File: src/rtl/fft_bank_sched.sv
`timescale 1ns/1ps
// Ownership sequencer for the 2D FFT BRAM bank: hands the bank from the MicroBlaze
// to the FFT core for a row pass and a column pass, with guard gaps on each handoff.
module fft_bank_sched #(
  parameter int unsigned GUARD   = 2,
  parameter int unsigned TO_W    = 20,
  parameter int unsigned TIMEOUT = (2**TO_W) - 1
) (
  input  logic clk,
  input  logic rst,
  input  logic mb_start,
  input  logic mb_inverse,
  output logic MB_is_acting,
  output logic FFT_en,
  output logic core_start,
  output logic core_pass,
  output logic core_inverse,
  input  logic core_done,
  output logic busy,
  output logic done,
  output logic error
);

  typedef enum logic [2:0] {
    MB_OWN   = 3'd0,
    G_IN     = 3'd1,
    ROW_WAIT = 3'd2,
    COL_WAIT = 3'd3,
    G_OUT    = 3'd4
  } state_t;

  localparam logic [3:0]      GUARD_LOAD = 4'(GUARD - 1);
  localparam logic [TO_W-1:0] WD_LAST    = TO_W'(TIMEOUT - 1);

  state_t          state_q;
  logic [3:0]      guard_q;
  logic [TO_W-1:0] wd_q;
  logic            mb_q, fft_q, cstart_q, cpass_q, cinv_q, busy_q, done_q, err_q;

  // A done pulse coinciding with our own start pulse belongs to nobody's pass.
  logic done_ok, wd_expired;
  assign done_ok    = core_done && !cstart_q;
  assign wd_expired = (wd_q == WD_LAST);

  // NOTE: every state bit is updated with <= in one clocked block, so all outputs
  // are registers and the reset branch returns the bank to the MicroBlaze at once.
  always_ff @(posedge clk or posedge rst) begin
    if (rst) begin
      state_q  <= MB_OWN;
      guard_q  <= '0;
      wd_q     <= '0;
      mb_q     <= 1'b1;
      fft_q    <= 1'b0;
      cstart_q <= 1'b0;
      cpass_q  <= 1'b0;
      cinv_q   <= 1'b0;
      busy_q   <= 1'b0;
      done_q   <= 1'b0;
      err_q    <= 1'b0;
    end else begin
      cstart_q <= 1'b0;
      case (state_q)
        MB_OWN: begin
          if (mb_start) begin
            cinv_q  <= mb_inverse;
            done_q  <= 1'b0;
            err_q   <= 1'b0;
            guard_q <= GUARD_LOAD;
            mb_q    <= 1'b0;
            busy_q  <= 1'b1;
            state_q <= G_IN;
          end
        end
        G_IN: begin
          if (guard_q == 4'd0) begin
            cstart_q <= 1'b1;
            cpass_q  <= 1'b0;
            fft_q    <= 1'b1;
            wd_q     <= '0;
            state_q  <= ROW_WAIT;
          end else begin
            guard_q <= guard_q - 4'd1;
          end
        end
        ROW_WAIT: begin
          if (done_ok) begin
            cstart_q <= 1'b1;
            cpass_q  <= 1'b1;
            wd_q     <= '0;
            state_q  <= COL_WAIT;
          end else if (wd_expired) begin
            err_q   <= 1'b1;
            fft_q   <= 1'b0;
            cpass_q <= 1'b0;
            guard_q <= GUARD_LOAD;
            state_q <= G_OUT;
          end else begin
            wd_q <= wd_q + TO_W'(1);
          end
        end
        COL_WAIT: begin
          // A completion on the expiry cycle wins over the abort.
          if (done_ok || wd_expired) begin
            err_q   <= !done_ok;
            fft_q   <= 1'b0;
            cpass_q <= 1'b0;
            guard_q <= GUARD_LOAD;
            state_q <= G_OUT;
          end else begin
            wd_q <= wd_q + TO_W'(1);
          end
        end
        G_OUT: begin
          if (guard_q == 4'd0) begin
            mb_q    <= 1'b1;
            done_q  <= 1'b1;
            busy_q  <= 1'b0;
            state_q <= MB_OWN;
          end else begin
            guard_q <= guard_q - 4'd1;
          end
        end
        default: state_q <= MB_OWN;
      endcase
    end
  end

  assign MB_is_acting = mb_q;
  assign FFT_en       = fft_q;
  assign core_start   = cstart_q;
  assign core_pass    = cpass_q;
  assign core_inverse = cinv_q;
  assign busy         = busy_q;
  assign done         = done_q;
  assign error        = err_q;

endmodule

File: config.mk
export PLATFORM = ihp-sg13g2
export DESIGN_NAME = fft_bank_sched
export DESIGN_NICKNAME = d
export VERILOG_FILES = /design/src/rtl/fft_bank_sched.sv
export SDC_FILE = /design/constraint.sdc
export NUM_CORES = 1
export LEC_CHECK = 0
export ABC_AREA = 1
export ABC_CLOCK_PERIOD_IN_PS = 3140
export BUFFER_PORTS_ARGS = -buffer_cell sg13g2_buf_2
export CAP_MARGIN = 5
export CORE_UTILIZATION = 55
export CTS_BUF_LIST = sg13g2_buf_16
export CTS_CLUSTER_SIZE = 5
export DETAILED_ROUTE_END_ITERATION = 6
export PLACE_DENSITY = 0.74
export SYNTH_ARGS = -nofsm -noshare
export SYNTH_HDL_FRONTEND = slang
export SYNTH_SLANG_ARGS = --single-unit
File: constraint.sdc
create_clock -name clk -period 3.14 [get_ports clk]
set_clock_uncertainty 0.05 [all_clocks]
set_input_delay 0.471 -clock clk [delete_from_list [all_inputs] [get_ports clk]]
set_output_delay 0.471 -clock clk [all_outputs]
set_load 0.01 [all_outputs]
After elaboration in Yosys (flattened, before gate mapping)
Cells that the tools add are included. W data, S select, Z words.

Flip-flop bits (word level): 35. Input port bits: 5. Output and inout bits: 8. Logic and storage cells: 84.

Add/subtract/negate cells: 2. Equality and inequality tests: 15. Muxes and demuxes: 37. Reduce and logical (&&, ||, !) cells: 19.

Operators by type and width (number): $mux W20 (4); $pmux W20 S3 (1); $add A20 B1 Y20 const B (1); $eq A20 B20 Y1 const B (1); $mux W4 (5); $mux W3 (6); $ne A2 B2 Y1 const B (8); $pmux W4 S4 (1); $pmux W3 S5 (1); $reduce_and A5 Y1 (3); $mux W1 (13); $pmux W1 S3 (3); $reduce_and A4 Y1 (2); $eq A3 B2 Y1 const B (2); $ne A3 B3 Y1 const B (2); $pmux W1 S2 (3); $reduce_and A6 Y1 (1); $reduce_bool A3 Y1 (2); $logic_not A4 Y1 (1); $reduce_bool A4 Y1 (1); $sub A4 B1 Y4 const B (1); $eq A3 B1 Y1 const B (1); $eq A3 B3 Y1 const B (1); $logic_not A3 Y1 (1); 7 further kinds (8).

Longest topological paths before layout
Depth after elaboration: 5. Mapped depth: 10. Depth with buffers taken out: 10.

Worst setup path after synthesis
Ideal clock, no wire load.

Path kind: input-to-reg. Start point: in core_done. End point: reg wd_q[12]. Library setup time: 0.123 ns. Data arrival time: 1.114 ns. Required time: 2.967 ns. Path slack: 1.854 ns. Stages: 8. Buffers on the path: 2. Path through: nor2b_2 nand3_1 nand2_2 inv_1 nand2_2 buf_8 buf_16 o21ai_1.

Word-level cells in the longest chain between the ends: 4. Elaborated cells between the ends (all ways): 7. Classes of those cells: eq/ne: 2; mux: 2; reduce/logical: 3.

Ends and longest elaborated chain: start, declared (RTL line 18) `input logic core_done,`; $logic_and A1 B1 Y1 (*) (RTL line 42) `assign done_ok = core_done && !cstart_q;`; $logic_or A1 B1 Y1 (RTL line 103) `if (done_ok || wd_expired) begin`; $ne A2 B2 Y1 (no line); $reduce_and A4 Y1 (no line); end signal, assigned (RTL line 98) `wd_q <= wd_q + TO_W'(1);`; end signal, assigned (RTL line 110) `wd_q <= wd_q + TO_W'(1);`; end, declared (RTL line 37) `logic [TO_W-1:0] wd_q;`.

Every way passes the cells marked *; elsewhere a longest branch is shown, timed or not. A chain may end at the register's enable or synchronous reset.

Worst setup path in the final report
Start point: in core_done. End point: reg wd_q[9].

Same word-level chain as after synthesis.

==> flow_summary.yaml <==
outcome:
  status: "complete, no violations"
grt:
  grt_pass1_vias: 1647
  grt-ovfl-total: 0
  grt_pass1_wl_um: 8956
  antenna_found_initial: 0
  grt_use_total: 0.05866
  grt_max_degree: 9
run:
  max_cap_viol_count: 0
layout:
  drive_gt1_frac: 0.1802
  fillers: 337
  layout_common_cells: "nand2_1, inv_1, dfrbpq_1"
  nNetsFinal: 285
  layout_commonest_cell: "nand2_1"
  antenna_cells: 0
  area_growth_pct: 14.37
placed_design:
  pre_cts_slack_ps: 1515
  io_buffers: 12
  gp_congestion: 0.4752
  dp_hpwl_um: 4084
floorplan:
  die_area_um2: 13430
  die_h_um: 115.9
  io_pins: 13
  dieWidth_um: 115.9
  core_area_um2: 6363
  initial_utilization: 0.5654
  rows: 21
  n_tap_cell: 0
timing:
  rsz0062_at_grt: "false"
  final_hold_viol_count: 0
  max_freq_ghz: 0.6715
  worst_slack_ps: 1651
  slew_headroom: 0.8910
  finalSetupTns_ps: 0
  tightest_slew_ps: 273.3
  setup_viol: 0
  post-route-period-util: 0.4742
  slew_violations: 0
  min_period_ps: 1489
  drv_fanout: 0
pwr:
  p_leak_uw: 0.1640
  pwr_density_cell_nw_per_um2: 446.8
  peakVddDrop_mv: 6.303
synth:
  syn_inst: 252
  syn_area_um2: 3598
  avgSynthCellArea_um2: 14.28
  yosysUniqueCellTypes: 28
  yosysSeqAreaShare: 0.4766
  ys_ff_latch: 35
  ys_warn_count: 1
  syn_nets: 257
routing:
  metal3_length_um: 2529
  initialDrtViolationCount: 103
  wl_metal4_um: 114
  postRouteAntennaNets: 0
  drc: 0
  vias: 1625
  drt-wirelength-per-cell_um: 18.90
  viasPerCell: 5.742
  metal2_length_um: 2705
  wl_um: 5350
  drtPass1Iterations: 4
clocking:
  clkTransAtPathRegs_ps: 20
  clock_latency_ps: 160
  cts_hold_buf: 0
  htreeDepth: 3
  cts_sinks: 35
  cts_resized: 0
  clk_root_buffer_cell: "buf_16"
  clockBufferDepth: 2
  post-cts-setup-buffer-count: 0
  cts_tree: "done"
  numCtsBuffers: 9
worst_setup_path:
  cpLargestDelayFamily: "buffers and inverters"
  cp_num_buf_inv: 4
  cp.required_ps: 3110
  path_max_fanout: 8
  cp-end-kind: "register"
  cp.arrival_ps: 1460
  cp_slowest_stage_delay_ps: 220
  path_cells: "buf_2 -> nor2b_2 -> inv_1 -> nand3_1 -> inv_1 -> buf_1 -> nand3_1 -> o21ai_1"
  worstSetupPathType: "in2reg"
  cp-start-kind: "primary input"
  ff2ff_setup_slack_ps: 1740
  slowest_stage: "nand3_1"
min_path:
  hold_class: "reg2reg"
worst register-to-register path: stages (launching register included):
cell and delay, ps:
dfrbpq_1 200, inv_1 80, nor3_2 50, nand2_1 50, nor2_2 30, nand2_2 40, nand3_1 200, inv_1 180
buf_1 190, nand3_1 120, o21ai_1 70
path summary, 6_finish.rpt:
check | from | end | depth (start not counted)
min reg2reg | FFT_en$_DFFE_PP0P_ | FFT_en$_DFFE_PP0P_ | 2
min | FFT_en$_DFFE_PP0P_ | FFT_en$_DFFE_PP0P_ | 2
max reg2reg | wd_q[18]$_DFFE_PP0P_ | wd_q[9]$_DFFE_PP0P_ | 10
max in group asynchronous | rst | error$_DFFE_PP0P_ | 4
max | core_done | wd_q[9]$_DFFE_PP0P_ | 8
min in group asynchronous | rst | wd_q[7]$_DFFE_PP0P_ | 2
report_power, final:
group | internal, µW | switching [µW] | total (µW)
sequential | 762 | 51.3 | 814
combinational | 159 | 292 | 450
clock | 420 | 154 | 574
per-stage QoR:
| step | utilization | power (µW) | std cells | hold slack, ps | area, µm² |
|---|---|---|---|---|---|
| floorplan | - | 1200 | 252 | 224.9 | 3598 |
| global placement | 0.5783 | 1260 | 269 | 227.6 | 3680 |
| detailed placement | 0.5783 | 1265 | 269 | 227.0 | 3680 |
| CTS | 0.6467 | 1848 | 283 | 236.0 | 4115 |
| global route | 0.6467 | 1928 | 283 | 245.5 | 4115 |
| finish | 0.6467 | 1838 | 283 | 230.9 | 4115 |
layout make-up:
type                       instances  area, µm²  share of cell area
sequential                        35       1715              0.4167
multi-input combinational        174       1575              0.3827
clock buffer                       9      408.2             0.09921
timing repair buffer              21      174.2             0.04233
inverter                          39      215.9             0.05247
clock inverter                     5      27.22            0.006614
cell usage after synthesis, drive strengths merged:
cell / instances / area share
inv: 39 / 0.060
and2: 2 / 0.0050
o21ai: 22 / 0.055
nand2b: 3 / 0.0091
a21oi: 11 / 0.029
dfrbpq: 35 / 0.48
a21o: 1 / 0.0035
nor3: 5 / 0.017
xor2: 1 / 0.0040
nand4: 7 / 0.021
nand3: 24 / 0.061
buf: 4 / 0.026
nor2b: 5 / 0.015
nor2: 20 / 0.049
xnor2: 2 / 0.0081
mux2: 1 / 0.0050
nand3b: 1 / 0.0035
nand2: 69 / 0.15
registers in the layout, summed over array words and instances (netlist names):
name	cells
busy	1
core_pass	1
error	1
core_start	1
core_inverse	1
done	1
state_q	3
MB_is_acting	1
guard_q	4
FFT_en	1
wd_q	20
routing by layer:
layer / track usage / up-vias / part of all wire
Metal1: - / 890 / -
Metal2: 0.1391 / 713 / 0.51
Metal3: 0.1003 / 22 / 0.47
Metal4: 0 / 0 / 0.021
Metal5: 0 / - / 0
logic make-up after synthesis:
family,count (synthesis),synth area share
simple gates,136,0.3323
buf+inv,43,0.08573
flops,35,0.4766
compound gates,34,0.08825
xor+xnor,3,0.01210
mux,1,0.005043
Note: power is estimated with default switching activity, not from simulation.
